==> src/rtl/mips_fetch_pkg.sv <==
// Shared types and constants for the MIPS instruction-fetch buffer.
// Used by the fetch FIFO and by the fetch control top level.
package mips_fetch_pkg;

  localparam logic [31:0] RESET_VECTOR = 32'hBFC0_0000;
  localparam logic [31:0] HALT_ADDR    = 32'h0000_0000;

  typedef enum logic [1:0] {
    RUN   = 2'd0,
    HALT  = 2'd1,
    FAULT = 2'd2
  } fetch_state_t;

  typedef struct packed {
    logic [31:0] pc;
    logic [31:0] instr;
  } fetch_entry_t;

endpackage

==> src/rtl/fetch_fifo.sv <==
// Small registered FIFO of {pc, instr} pairs between fetch and decode.
// A flush empties the queue; a pop in the same cycle is consumed first.
module fetch_fifo
  import mips_fetch_pkg::*;
#(
  parameter int DEPTH = 2
) (
  input  logic         clk,
  input  logic         reset,
  input  logic         push,
  input  logic         pop,
  input  logic         flush,
  input  fetch_entry_t wr_entry,
  output logic         full,
  output logic         empty,
  output fetch_entry_t head
);

  localparam int PTR_W = $clog2(DEPTH);
  localparam int CNT_W = $clog2(DEPTH + 1);

  fetch_entry_t     mem [DEPTH];
  logic [PTR_W-1:0] rd_ptr;
  logic [PTR_W-1:0] wr_ptr;
  logic [CNT_W-1:0] count;

  assign full  = (count == CNT_W'(DEPTH));
  assign empty = (count == '0);
  assign head  = mem[rd_ptr];

  // Storage carries no reset; validity is tracked by count alone.
  always_ff @(posedge clk) begin
    if (push) begin
      mem[wr_ptr] <= wr_entry;
    end
  end

  // The head leaving on a flush cycle has already been handed to decode,
  // so clearing everything afterwards yields an empty queue either way.
  always_ff @(posedge clk or posedge reset) begin
    if (reset) begin
      rd_ptr <= '0;
      wr_ptr <= '0;
      count  <= '0;
    end else if (flush) begin
      rd_ptr <= '0;
      wr_ptr <= '0;
      count  <= '0;
    end else begin
      if (push) begin
        wr_ptr <= wr_ptr + PTR_W'(1);
      end
      if (pop) begin
        rd_ptr <= rd_ptr + PTR_W'(1);
      end
      case ({push, pop})
        2'b10:   count <= count + CNT_W'(1);
        2'b01:   count <= count - CNT_W'(1);
        default: count <= count;
      endcase
    end
  end

endmodule

==> src/rtl/mips_ifetch_buffer.sv <==
// Instruction-fetch stage: owns the fetch PC, buffers {pc, instr} pairs
// for decode, and handles redirects, halt-on-zero and misaligned faults.
module mips_ifetch_buffer
  import mips_fetch_pkg::*;
#(
  parameter logic [31:0] RESET_VECTOR = mips_fetch_pkg::RESET_VECTOR,
  parameter logic [31:0] HALT_ADDR    = mips_fetch_pkg::HALT_ADDR,
  parameter int          DEPTH        = 2
) (
  input  logic        clk,
  input  logic        reset,
  output logic [31:0] instr_address,
  input  logic [31:0] instr_readdata,
  output logic        out_valid,
  input  logic        out_ready,
  output logic [31:0] out_instr,
  output logic [31:0] out_pc,
  input  logic        redirect_valid,
  input  logic [31:0] redirect_target,
  output logic        active,
  output logic        fault,
  output logic [31:0] delivered_count
);

  fetch_state_t state;
  fetch_state_t state_next;
  logic [31:0]  fetch_pc;
  logic [31:0]  fetch_pc_next;
  logic         push;
  logic         pop;
  logic         flush;
  logic         full;
  logic         empty;
  fetch_entry_t head;
  fetch_entry_t wr_entry;

  assign instr_address  = fetch_pc;
  assign out_valid      = !empty;
  assign pop            = !empty && out_ready;
  assign out_pc         = head.pc;
  assign out_instr      = head.instr;
  assign wr_entry.pc    = fetch_pc;
  assign wr_entry.instr = instr_readdata;
  assign active         = (state == RUN) || !empty;
  assign fault          = (state == FAULT);

  fetch_fifo #(
    .DEPTH(DEPTH)
  ) u_fifo (
    .clk      (clk),
    .reset    (reset),
    .push     (push),
    .pop      (pop),
    .flush    (flush),
    .wr_entry (wr_entry),
    .full     (full),
    .empty    (empty),
    .head     (head)
  );

  always_ff @(posedge clk or posedge reset) begin
    if (reset) begin
      state           <= RUN;
      fetch_pc        <= RESET_VECTOR;
      delivered_count <= '0;
    end else begin
      state    <= state_next;
      fetch_pc <= fetch_pc_next;
      if (pop) begin
        delivered_count <= delivered_count + 32'd1;
      end
    end
  end

  // A pop frees a slot in the same cycle, so a full queue still accepts
  // a push while decode is draining it.
  always_comb begin
    state_next    = state;
    fetch_pc_next = fetch_pc;
    push          = 1'b0;
    flush         = 1'b0;
    case (state)
      RUN: begin
        if (redirect_valid) begin
          flush = 1'b1;
          if (redirect_target == HALT_ADDR) begin
            state_next = HALT;
          end else if (redirect_target[1:0] != 2'b00) begin
            state_next = FAULT;
          end else begin
            fetch_pc_next = redirect_target;
          end
        end else if (!full || pop) begin
          push          = 1'b1;
          fetch_pc_next = fetch_pc + 32'd4;
        end
      end
      default: begin
        state_next = state;
      end
    endcase
  end

endmodule

==> config.mk <==
export PLATFORM = ihp-sg13g2
export DESIGN_NAME = mips_ifetch_buffer
export DESIGN_NICKNAME = d
export VERILOG_FILES = /design/src/rtl/mips_fetch_pkg.sv /design/src/rtl/fetch_fifo.sv /design/src/rtl/mips_ifetch_buffer.sv
export SDC_FILE = /design/constraint.sdc
export NUM_CORES = 1
export LEC_CHECK = 0
export BUFFER_PORTS_ARGS = -buffer_cell sg13g2_buf_2
export CAP_MARGIN = 20
export CORE_AREA = 17 17 186 189
export CTS_CLUSTER_SIZE = 4
export DETAILED_ROUTE_END_ITERATION = 10
export DIE_AREA = 0 0 203 206
export PLACE_DENSITY = 0.87
export SYNTH_ARGS = -nofsm -noshare
export SYNTH_HDL_FRONTEND = slang
export SYNTH_SLANG_ARGS = --single-unit
==> constraint.sdc <==
create_clock -name clk -period 2.9 [get_ports clk]
set_clock_uncertainty 0.2 [all_clocks]
set_input_delay 0.145 -clock clk [delete_from_list [all_inputs] [get_ports clk]]
set_output_delay 0.145 -clock clk [all_outputs]
set_load 0.01 [all_outputs]
# Word level (Yosys, flattened, before mapping)
# Memories as Yosys holds them, arrays and structs flattened.
# Cells that the tools add are included.
# word_totals
ff_bits	70
latch_bits	0
ram_bits	128
romBits	0
output_inout_bits	131
elab_cells	54
memories	1
# op_classes
n_addsub	6
n_mul	0
div	0
n_lt_le_gt_ge	0
n_eq_ne	6
shifts	0
mux	19
bitwise_logic	0
n_reduce_logical	16
# mem_list
name	depth	width	read_ports	rd_clocked_by_memory_dff	wr	line_no	text
u_fifo.mem	2	64	1	0	1	fetch_fifo.sv:22	fetch_entry_t mem [DEPTH];
# op_table
op	n
two-way mux 32 bit	4
adder 32 x 1 -> 32 bit (second input constant)	1
adder 32 x 3 -> 32 bit (second input constant)	1
zero test 32 bit	1
two-way mux 1 bit	11
nonzero test 2 bit	5
== test 2 bit (second input constant)	3
two-way mux 2 bit	3
zero test 2 bit	2
!= test 2 bit (second input constant)	2
case mux 2 bit (2 select lines)	1
AND reduction 4 bit	1
AND reduction 3 bit	1
nonzero test 3 bit	1
adder 1 bit (second input constant)	2
adder 2 x 1 -> 2 bit (second input constant)	1
== test 2 x 1 -> 1 bit (second input constant)	1
zero test 1 bit	2
logical OR 1 bit	2
subtractor 2 x 1 -> 2 bit (second input constant)	1
logical AND 1 bit	1

# Logic depth before layout (Yosys ltp)
# Gate-level depths: netlist of run 1.
# logic_depth
ltp_word	10
depth_mapped	10

# By module
# A second synthesis of run 1 with hierarchy kept.
# unflattened
hier_cells	758
hier_area_um2	17147.3
# modules_own_cells
module	n_inst	cells_each	area_each_um2	seq_area_each_um2
fetch_fifo	1	365	10748.5	6466.5
mips_ifetch_buffer	1	393	6398.8	3233.3

# Worst setup path after synthesis of run 1
# Ideal clock, no wire load.
# synth_path
path_type	reg2reg
startpoint	register fetch_pc[3] (netlist: instr_address[3])
endpoint	register fetch_pc[25] (netlist: instr_address[25])
setup_time_ns	0.138
arrival_time_ns	1.266
required_ns	2.562
slack_ns	1.296
stages_incl_launch_ff	11
n_path_buf	4
path_cell_list	dfrbpq_1 > buf_4 > and4_1 > buf_2 > nand3_1 > buf_2 > or3_1 > buf_2 > nor3_1 > mux2_1 > a221oi_1
# synth_between
elab_chain_len	3
# synth_lines
item	line_no	text
from (decl)	mips_ifetch_buffer.sv:27	logic [31:0] fetch_pc;
from (signal assigned)	mips_ifetch_buffer.sv:68	fetch_pc <= fetch_pc_next;
adder 32 x 3 -> 32 bit	mips_ifetch_buffer.sv:95	fetch_pc_next = fetch_pc + 32'd4;
two-way mux 32 bit	mips_ifetch_buffer.sv:93	end else if (!full || pop) begin
two-way mux 32 bit	mips_ifetch_buffer.sv:84	if (redirect_valid) begin
# No other way between the ends. The select of a mux whose other input is x is not followed.
# A chain may end at the register's enable or synchronous reset.

# Final worst setup path of run 1
# layout_path
startpoint	input port redirect_target[3]
endpoint	register fetch_pc[18] (netlist: instr_address[18])
# layout_between
elab_chain_len	3
# layout_lines
item	line_no	text
from (decl)	mips_ifetch_buffer.sv:19	input logic [31:0] redirect_target,
zero test 32 bit	mips_ifetch_buffer.sv:86	if (redirect_target == HALT_ADDR) begin
!= test 2 bit (no source line)	--	
AND reduction 4 bit (no source line)	--	
# No other way between the ends.

==> impl_metrics.py, run 1 <==
metrics = {
    "detailed_routing": {
        "avgRoutedWirePerCell_um": 29.7,
        "wl_metal4_um": 2130,
        "routed_wl_um": 37300,
        "metal3_length_um": 15600,
        "metal2_length_um": 19500,
        "drt_iter0_markers": 465,
        "num_vias": 7485,
        "route.detailed.drc": 0,
        "via_per_inst": 5.95,
        "drtPass1Iterations": 5,
        "drtAntennaViolNets": 0,
    },
    "power": {
        "p_per_area_nw_per_um2": 297,
        "p_sw_frac": 0.156,
        "vdd_drop_max_mv": 7.12,
        "clock_power_share": 0.374,
        "seq_power_share": 0.569,
        "p_leak_nw": 593,
        "p_total_mw": 6.60,
        "comb_power_share": 0.057,
        "p_sw_mw": 1.03,
        "p_int_mw": 5.57,
    },
    "synthesis": {
        "syn_inst": 806,
        "ys.flop_type": "dfrbpq_1",
        "synth_area_per_cell_um2": 20.9,
        "yosysWarnings": 1,
        "yosysUniqueCellTypes": 33,
        "synth_area_um2": 16900,
        "ys_ff_latch": 198,
        "synth_seq_area_share": 0.575,
    },
    "grt": {
        "grt_max_degree": 17,
        "gr-total-overflow": 0,
        "grt_usage": 0.118,
        "grt_pass1_wl_um": 56900,
        "antenna_found_initial": 0,
        "grt_pass1_vias": 7816,
    },
    "cells_and_area": {
        "drive_gt1_frac": 0.203,
        "n_fill_cell": 1062,
        "seq_area_um2": 9700,
        "multi_input_area_um2": 6480,
        "syn_to_final_growth_pct": 31.7,
        "fin_nets": 1322,
        "antenna_cells": 0,
    },
    "placement": {
        "pre_cts_ws_ns": 0.827,
        "io_buffers": 198,
        "dp_hpwl_um": 26500,
        "globalplace.congestion": 0.575,
    },
    "clock_tree": {
        "postCtsSetupRepairBufs": 0,
        "clk_pin_slew_ns": 0.03,
        "clockBufferDepth": 3,
        "cts_sinks": 198,
        "cts_tree": "built",
        "insertion_delay_ns": 0.37,
        "numCtsBuffers": 49,
        "root_buffer": "buf_8",
        "h-tree-depth": 5,
    },
    "floorplanning": {
        "tap_cells": 0,
        "ioPinCount": 199,
        "start_util": 0.589,
        "die-height_um": 206,
        "fp.dieW_um": 203,
        "fp.coreArea_um2": 28700,
        "rows": 45,
        "dieArea_um2": 41800,
    },
    "timing": {
        "fin_crit_sh": 0.783,
        "maxSlewHeadroom": 0.792,
        "maxSlewViolCount": 0,
        "worst_slack_ns": 0.630,
        "tightest_slew_ns": 0.521,
        "fin_tns_setup_ns": 0,
        "drv_fanout": 1,
        "hold_viol_final": 0,
        "setup_viol": 0,
        "rsz0062_at_grt": "false",
        "period_needed_ns": 2.27,
        "max_freq_mhz": 441,
    },
    "run_status": {
        "outcome": "complete, but fails checks",
        "violations": "fanout limit",
    },
    "hold_path": {
        "min_path_type": "reg -> reg",
    },
    "worst_setup_path": {
        "critPathLaunchType": "input pin",
        "arrival_ns": 2.32,
        "endpoint_kind": "flop",
        "regToRegSetupSlack_ns": 0.67,
        "worst_ep_required_time_ns": 2.95,
        "cp_max_fo": 8,
        "crit_type": "in -> reg",
    },
    "job": {
        "max_cap_violations": 0,
    },
}
==> Yosys cell counts, types with 8 or more instances <==
master      n  area share
nor4_1     16       0.010
nor3_1     25       0.013
o21ai_1    52       0.028
a22oi_1     8      0.0051
dfrbpq_1  198        0.57
a221oi_1    8      0.0069
xor2_1      9      0.0077
xnor2_1    24       0.021
nand3_1    27       0.015
nand2_1    60       0.026
inv_1      29      0.0094
and2_1     12      0.0064
mux2_1    167        0.18
buf_2      20       0.011
nor2_1     34       0.015
nand4_1    13      0.0084
a21o_1      8      0.0060
buf_1      35       0.015
a21oi_1    17      0.0091
==> layout make-up <==
type | instances | share of cell area
Sequential cell | 198 | 0.436
Multi-Input combinational cell | 517 | 0.291
Timing Repair Buffer | 331 | 0.154
Clock buffer | 49 | 0.0677
Tie cell | 128 | 0.0418
Inverter | 29 | 0.00710
Clock inverter | 6 | 0.00147
==> cells in the final DEF, fill, tap and decap left out, drive strengths merged, types with 9 or more instances in the layout <==
master       instances
and2                12
nor2                35
nand4               13
dlygate4sd3         73
buf                307
nor3                27
xor2                 9
mux2               167
nand3               27
o21ai               52
nor4                19
inv                 35
tiehi              128
dfrbpq             198
a21oi               18
nand2               60
xnor2               24
==> power by group through the flow <==
stage | Clock, mW | Combinational (mW) | Sequential (mW)
2_1_floorplan | 0 | 0.185 | 3.78
3_3_place_gp | 0 | 0.306 | 3.78
3_5_place_dp | 0 | 0.309 | 3.79
4_1_cts | 2.48 | 0.369 | 3.75
5_1_grt | 2.59 | 0.406 | 3.76
6_report | 2.47 | 0.377 | 3.75
==> state kept, by name, summed over array words and instances, names as in the netlist <==
register         cells
state                2
u_fifo.count         2
u_fifo.rd_ptr        1
instr_address       32
u_fifo.mem         128
delivered_count     32
u_fifo.wr_ptr        1
==> per-layer routing <==
layer / vias up / global-route usage / part of all wire
Metal1: 3760 / - / -
Metal2: 3424 / 0.312 / 0.52
Metal3: 295 / 0.174 / 0.42
Metal4: 6 / 0.00715 / 0.057
Metal5: - / 0 / 0.0011
==> stage by stage <==
stage	utilization	hold WS [ns]	instances	instance area, um^2
detailed placement	0.680	0.0762	1130	19500
global placement	0.680	0.0705	1130	19500
CTS	0.775	0.0837	1258	22200
finish	0.775	0.0830	1258	22200
floorplan	-	0.0255	933	17800
global route	0.775	0.0938	1258	22200
==> logic make-up (layout without fill, tap and decap cells) <==
kind of cell,count (synthesis),in the layout,synth area share
and+or+nand+nor,223,223,0.120
DFF,198,198,0.575
muxes,167,167,0.179
AOI/OAI and AO/OA,94,94,0.0560
buffers and inverters,90,415,0.0414
xor gates and xnor gates,33,33,0.0284
other,1,128,0.000430
==> worst max-delay path, stage by stage <==
cell and delay (ns):
dlygate4sd3_1 0.37, buf_2 0.09, nor4_1 0.26, nand4_1 0.22, o21ai_1 0.25, nor2_1 0.20, buf_1 0.21, a221oi_1 0.17
dlygate4sd3_1 0.40
==> worst paths after layout <==
| path | start | endpoint | cells after the start |
|---|---|---|---|
| worst max-delay path | redirect_target[3] | instr_address[18]$_DFFE_PP0P_ | 9 |
| worst min-delay path | delivered_count[31]$_DFFE_PP0P_ | delivered_count[31]$_DFFE_PP0P_ | 1 |
| worst max register to register | instr_address[4]$_DFFE_PP0P_ | instr_address[25]$_DFFE_PP1P_ | 7 |
| worst min register to register | delivered_count[31]$_DFFE_PP0P_ | delivered_count[31]$_DFFE_PP0P_ | 1 |
| max in group asynchronous | reset | instr_address[15]$_DFFE_PP0P_ | 6 |
| min in group asynchronous | reset | u_fifo.wr_ptr$_DFFE_PP0P_ | 3 |
==> timing repair <==
| item | in CTS | in global routing |
|---|---|---|
| hold buffers | 73 | 0 |
| endpoints found under the setup margin | 0 | 0 |
| hold endpoints to repair | 102 | 0 |
| gates resized for setup | 0 | 0 |
Power figures use the tool's default switching activity.
==> inputs of run 2 (changes only) <==
--- a/config.mk
+++ b/config.mk
@@ -7,11 +7,11 @@
 export LEC_CHECK = 0
 export BUFFER_PORTS_ARGS = -buffer_cell sg13g2_buf_2
 export CAP_MARGIN = 20
-export CORE_AREA = 17 17 186 189
+export CORE_AREA = 17 17 194 197
 export CTS_CLUSTER_SIZE = 4
 export DETAILED_ROUTE_END_ITERATION = 10
-export DIE_AREA = 0 0 203 206
-export PLACE_DENSITY = 0.87
+export DIE_AREA = 0 0 211 214
+export PLACE_DENSITY = 0.8
 export SYNTH_ARGS = -nofsm -noshare
 export SYNTH_HDL_FRONTEND = slang
 export SYNTH_SLANG_ARGS = --single-unit
==> constraint.sdc (replaced) <==
create_clock -name clk -period 2.11 [get_ports clk]
set_clock_uncertainty 0.2 [all_clocks]
set_input_delay 0.1055 -clock clk [delete_from_list [all_inputs] [get_ports clk]]
set_output_delay 0.1055 -clock clk [all_outputs]
set_load 0.01 [all_outputs]
==> impl_metrics.py, run 2 (synthesis gave the netlist of run 1 again) <==
metrics = {
    "detailed_routing": {
        "drtAntennaViolNets": 0,
        "route.detailed.drc": 0,
        "num_vias": 7198,
        "routed_wl_um": 34600,
        "via_per_inst": 5.69,
        "metal3_length_um": 15100,
        "avgRoutedWirePerCell_um": 27.4,
        "wl_metal4_um": 1110,
        "drtPass1Iterations": 4,
        "drt_iter0_markers": 379,
        "metal2_length_um": 18300,
    },
    "floorplanning": {
        "dieArea_um2": 45200,
        "tap_cells": 0,
        "fp.coreArea_um2": 31400,
        "rows": 47,
        "start_util": 0.538,
        "fp.dieW_um": 211,
        "ioPinCount": 199,
        "die-height_um": 214,
    },
    "power": {
        "p_int_mw": 7.66,
        "p_sw_frac": 0.153,
        "p_per_area_nw_per_um2": 406,
        "seq_power_share": 0.570,
        "vdd_drop_max_mv": 16.9,
        "p_leak_nw": 745,
        "p_total_mw": 9.04,
        "clock_power_share": 0.373,
        "p_sw_mw": 1.38,
        "comb_power_share": 0.056,
    },
    "grt": {
        "gr-total-overflow": 0,
        "grt_pass1_vias": 7662,
        "grt_max_degree": 17,
        "gr-usage-metal3": 0.161,
        "use_metal4": 0.00407,
        "busiest_layer": "Metal2",
        "grt_pass1_wl_um": 53700,
        "groute.layer.metal2.usage": 0.256,
        "grt_usage": 0.102,
        "antenna_found_initial": 0,
    },
    "worst_setup_path": {
        "worst_ep_required_time_ns": 2.16,
        "cp_max_fo": 8,
        "crit_type": "in -> reg",
        "critPathLaunchType": "input pin",
        "endpoint_kind": "flop",
        "arrival_ns": 2.03,
    },
    "cells_and_area": {
        "final_cell_mix": "buf_2, dfrbpq_1, mux2_1",
        "multi_input_area_um2": 6490,
        "stdcell_area_um2": 22300,
        "largest_reg_flops": 128,
        "fin_nets": 1329,
        "n_fill_cell": 1361,
        "seq_area_um2": 9700,
        "top_register": "u_fifo.mem",
        "drive_gt1_frac": 0.209,
        "antenna_cells": 0,
        "final_util": 0.709,
        "syn_to_final_growth_pct": 31.9,
        "layout_commonest_cell": "buf_2",
    },
    "clock_tree": {
        "cts_tree": "built",
        "cts_sinks": 198,
        "insertion_delay_ns": 0.37,
        "clockBufferDepth": 3,
        "clk_pin_slew_ns": 0.03,
        "postCtsSetupRepairBufs": 0,
        "root_buffer": "buf_8",
        "h-tree-depth": 5,
        "numCtsBuffers": 49,
    },
    "timing": {
        "period_needed_ns": 1.98,
        "hold_viol_final": 0,
        "fin_tns_setup_ns": 0,
        "tightest_slew_ns": 0.314,
        "maxSlewHeadroom": 0.875,
        "setup_viol": 0,
        "max_freq_mhz": 504,
        "rsz0062_at_grt": "false",
        "drv_fanout": 1,
        "maxSlewViolCount": 0,
        "fin_crit_sh": 0.940,
    },
    "run_status": {
        "violations": "fanout limit",
        "outcome": "complete, but fails checks",
    },
    "placement": {
        "globalplace.congestion": 0.556,
        "dp_hpwl_um": 25900,
        "io_buffers": 198,
        "place_area_um2": 19600,
    },
    "hold_path": {
        "min_path_type": "in -> reg",
    },
    "job": {
        "max_cap_violations": 0,
    },
}
-- run 2: layout make-up --
cell class | instances | area share
flip-flops and latches | 198 | 0.436
inverters | 29 | 0.00709
clock buffers | 49 | 0.0676
clock inverters | 6 | 0.00147
multi-input cells | 517 | 0.291
tie cells | 128 | 0.0417
repair buffers | 338 | 0.155
-- run 2: timing repair --
item	CTS	global route
hold buffers	69	0
setup endpoints to repair	0	1
resized for setup	0	2
hold endpoints to repair	105	0
-- run 2: critical path, cell delays in order --
cell and delay [ns]:
dlygate4sd3_1 0.37, buf_2 0.08, nor4_1 0.20, nand4_1 0.22, o21ai_1 0.25, or2_2 0.21
nor2_1 0.06, nor4_1 0.14, dlygate4sd3_1 0.39
-- run 2: through the flow --
step	cells	worst slack, ns	hold WS [ns]
6_report	1265	0.127	0.0513
2_1_floorplan	933	0.376	-0.0140
3_5_place_dp	1141	0.257	0.0761
4_1_cts	1265	0.00860	0.0251
5_1_grt	1265	0.0286	0.0603
3_3_place_gp	1141	0.290	0.0709
-- run 2: final timing paths --
check,from,end,slack [ns],cells after the start
setup / recovery,redirect_target[8],instr_address[6]$_DFFE_PP0P_,0.13,9
hold / removal,redirect_target[1],instr_address[15]$_DFFE_PP0P_,0.05,5
setup reg to reg,instr_address[3]$_DFFE_PP0P_,instr_address[25]$_DFFE_PP1P_,0.21,6
hold reg to reg,u_fifo.mem[1][52]$_DFFE_PP_,u_fifo.mem[1][52]$_DFFE_PP_,0.08,2
max in group asynchronous,reset,instr_address[13]$_DFFE_PP0P_,0.84,5
min in group asynchronous,reset,delivered_count[15]$_DFFE_PP0P_,0.28,3
-- run 2: power groups by stage --
stage                     clock network [mW]  registers (mW)  logic (mW)
final                                   3.37            5.16       0.511
after global routing                    3.58            5.16       0.554
after CTS                               3.42            5.16       0.507
after detailed placement                   0            5.20       0.429
after global placement                     0            5.20       0.426
after floorplan                            0            5.19       0.255
-- run 2: metal layers --
layer	vias to the layer above	share of wire
Metal1	3765	-
Metal2	3250	0.53
Metal3	176	0.44
Metal4	7	0.032
Metal5	-	0.00098
==> inputs of run 3 (changes only) <==
--- a/config.mk
+++ b/config.mk
@@ -5,7 +5,7 @@
 export SDC_FILE = /design/constraint.sdc
 export NUM_CORES = 1
 export LEC_CHECK = 0
-export BUFFER_PORTS_ARGS = -buffer_cell sg13g2_buf_2
+export BUFFER_PORTS_ARGS = -buffer_cell sg13g2_buf_4
 export CAP_MARGIN = 20
 export CORE_AREA = 17 17 194 197
 export CTS_CLUSTER_SIZE = 4
==> impl_metrics.py, run 3 (synthesis gave the netlist of run 1 again) <==
metrics = {
    "run_status": {
        "violations": "fanout limit",
        "outcome": "complete, but fails checks",
    },
    "detailed_routing": {
        "num_vias": 7249,
        "via_per_inst": 5.73,
        "route.detailed.drc": 0,
        "drt_iter0_markers": 356,
        "routed_wl_um": 35100,
        "drtPass1Iterations": 4,
        "drtAntennaViolNets": 0,
        "avgRoutedWirePerCell_um": 27.8,
    },
    "grt": {
        "grt_pass1_wl_um": 54400,
        "grt_max_degree": 17,
        "gr-total-overflow": 0,
        "grt_usage": 0.104,
        "grt_pass1_vias": 7643,
        "antenna_found_initial": 0,
    },
    "floorplanning": {
        "tap_cells": 0,
        "start_util": 0.538,
        "ioPinCount": 199,
        "die-height_um": 214,
        "fp.coreArea_um2": 31400,
        "rows": 47,
        "dieArea_um2": 45200,
        "fp.dieW_um": 211,
    },
    "power": {
        "comb_power_share": 0.064,
        "clock_power_share": 0.371,
        "vdd_drop_max_mv": 10.8,
        "p_sw_frac": 0.153,
        "p_leak_nw": 719,
        "p_sw_mw": 1.40,
        "p_total_mw": 9.12,
        "p_int_mw": 7.72,
        "p_per_area_nw_per_um2": 391,
        "seq_power_share": 0.565,
    },
    "worst_setup_path": {
        "reg2reg_from": "instr_address[4]$_DFFE_PP0P_",
        "crit_type": "reg -> reg",
        "reg2regPathDepth": 7,
        "critPathMaxStageDelay_ns": 0.41,
        "regToRegSetupSlack_ns": 0.14,
        "worst_ep_required_time_ns": 2.16,
        "critPathLaunchType": "flop",
        "crit_start": "instr_address[4]$_DFFE_PP0P_",
        "arrival_ns": 2.02,
        "r2r-end": "instr_address[21]$_DFFE_PP0P_",
        "cp_cell_sequence": "and4_1 > nand3_1 > buf_1 > nor2_1 > a22oi_1 > dlygate4sd3_1 > o21ai_1",
        "endpoint_kind": "flop",
        "cp_max_fo": 7,
        "crit_end": "instr_address[21]$_DFFE_PP0P_",
        "cpMaxStageDelayCell": "dlygate4sd3_1",
    },
    "placement": {
        "io_buffers": 198,
        "pre_cts_ws_ns": 0.201,
        "dp_hpwl_um": 26300,
        "globalplace.congestion": 0.564,
    },
    "timing": {
        "fin_crit_sh": 0.935,
        "hold_viol_final": 0,
        "period_needed_ns": 1.97,
        "rsz0062_at_grt": "false",
        "worst_slack_ns": 0.138,
        "maxSlewViolCount": 0,
        "drv_fanout": 1,
        "fin_tns_setup_ns": 0,
        "tightest_slew_ns": 0.470,
        "maxSlewHeadroom": 0.813,
        "max_freq_mhz": 507,
        "setup_viol": 0,
    },
    "clock_tree": {
        "numCtsBuffers": 49,
        "cts_tree": "built",
        "root_buffer": "buf_8",
        "cts_sinks": 198,
        "clockBufferDepth": 3,
        "clk_pin_slew_ns": 0.03,
        "h-tree-depth": 5,
        "insertion_delay_ns": 0.37,
        "ctsResizeCount": 0,
    },
    "cells_and_area": {
        "multi_input_area_um2": 6480,
        "seq_area_um2": 9700,
        "fin_nets": 1329,
        "largest_reg_flops": 128,
        "antenna_cells": 0,
        "syn_to_final_growth_pct": 38.3,
        "final_util": 0.744,
        "final_cell_mix": "dfrbpq_1, buf_4, mux2_1",
        "n_fill_cell": 1243,
        "drive_gt1_frac": 0.206,
        "top_register": "u_fifo.mem",
    },
    "job": {
        "max_cap_violations": 0,
    },
    "hold_path": {
        "min_path_type": "in -> reg",
    },
}
[run 3: cell types whose count changed in the layout (fill, tap and decap cells not counted), sizes merged]
cell         delta
buf             -1
dlygate4sd3     +1
[run 3: worst min path at each step]
stage                     cells after the start  slack (ns)                             to                         from
after floorplan                               1       -0.01  instr_address[25]$_DFFE_PP1P_          redirect_target[25]
after global placement                        2        0.07    u_fifo.mem[1][54]$_DFFE_PP_  u_fifo.mem[1][54]$_DFFE_PP_
after detailed placement                      2        0.08    u_fifo.mem[1][37]$_DFFE_PP_  u_fifo.mem[1][37]$_DFFE_PP_
after CTS                                     5        0.04  instr_address[15]$_DFFE_PP0P_           redirect_target[1]
after global routing                          3        0.07    u_fifo.count[1]$_DFFE_PP0P_                    out_ready
final                                         5        0.08  instr_address[15]$_DFFE_PP0P_           redirect_target[1]
[run 3: critical path, delay by kind of cell, from the launching register on]
kind	cells	cell delay (ns)
AND/OR/NAND/NOR	3	0.66
AO/OA/AOI/OAI	2	0.18
flip-flops	1	0.26
buffers and inverters	2	0.55
[run 3: area by class of cell]
class | count | share of cell area
multi-input combinational | 517 | 0.277
sequential | 198 | 0.415
inverter | 29 | 0.00676
timing repair buffer | 338 | 0.195
clock inverter | 6 | 0.00140
clock buffer | 49 | 0.0644
tie | 128 | 0.0398
[run 3: routing by layer]
metal / track usage / wire length (um) / vias up
Metal1: - / - / 3758
Metal2: 0.269 / 19200 / 3367
Metal3: 0.160 / 15200 / 122
Metal4: 0.00139 / 691 / 2
Metal5: 0 / 6 / -
[run 3: power by group through the flow]
stage	Clock, mW	Sequential (mW)	Combinational, mW
final	3.38	5.16	0.585
after global routing	3.58	5.16	0.629
after CTS	3.41	5.16	0.581
after detailed placement	0	5.20	0.497
after global placement	0	5.20	0.494
after floorplan	0	5.19	0.255
[run 3: through the flow]
step	area (um^2)	cells	hold slack, ns
final	23300	1265	0.0797
after global routing	23300	1265	0.0694
after CTS	23300	1265	0.0446
after detailed placement	20700	1140	0.0759
after global placement	20700	1140	0.0706
after floorplan	17800	933	-0.0140
[run 3: what timing repair did]
action                    CTS  global route
hold buffers               70             0
setup buffers               0             0
hold endpoints to repair  114             0
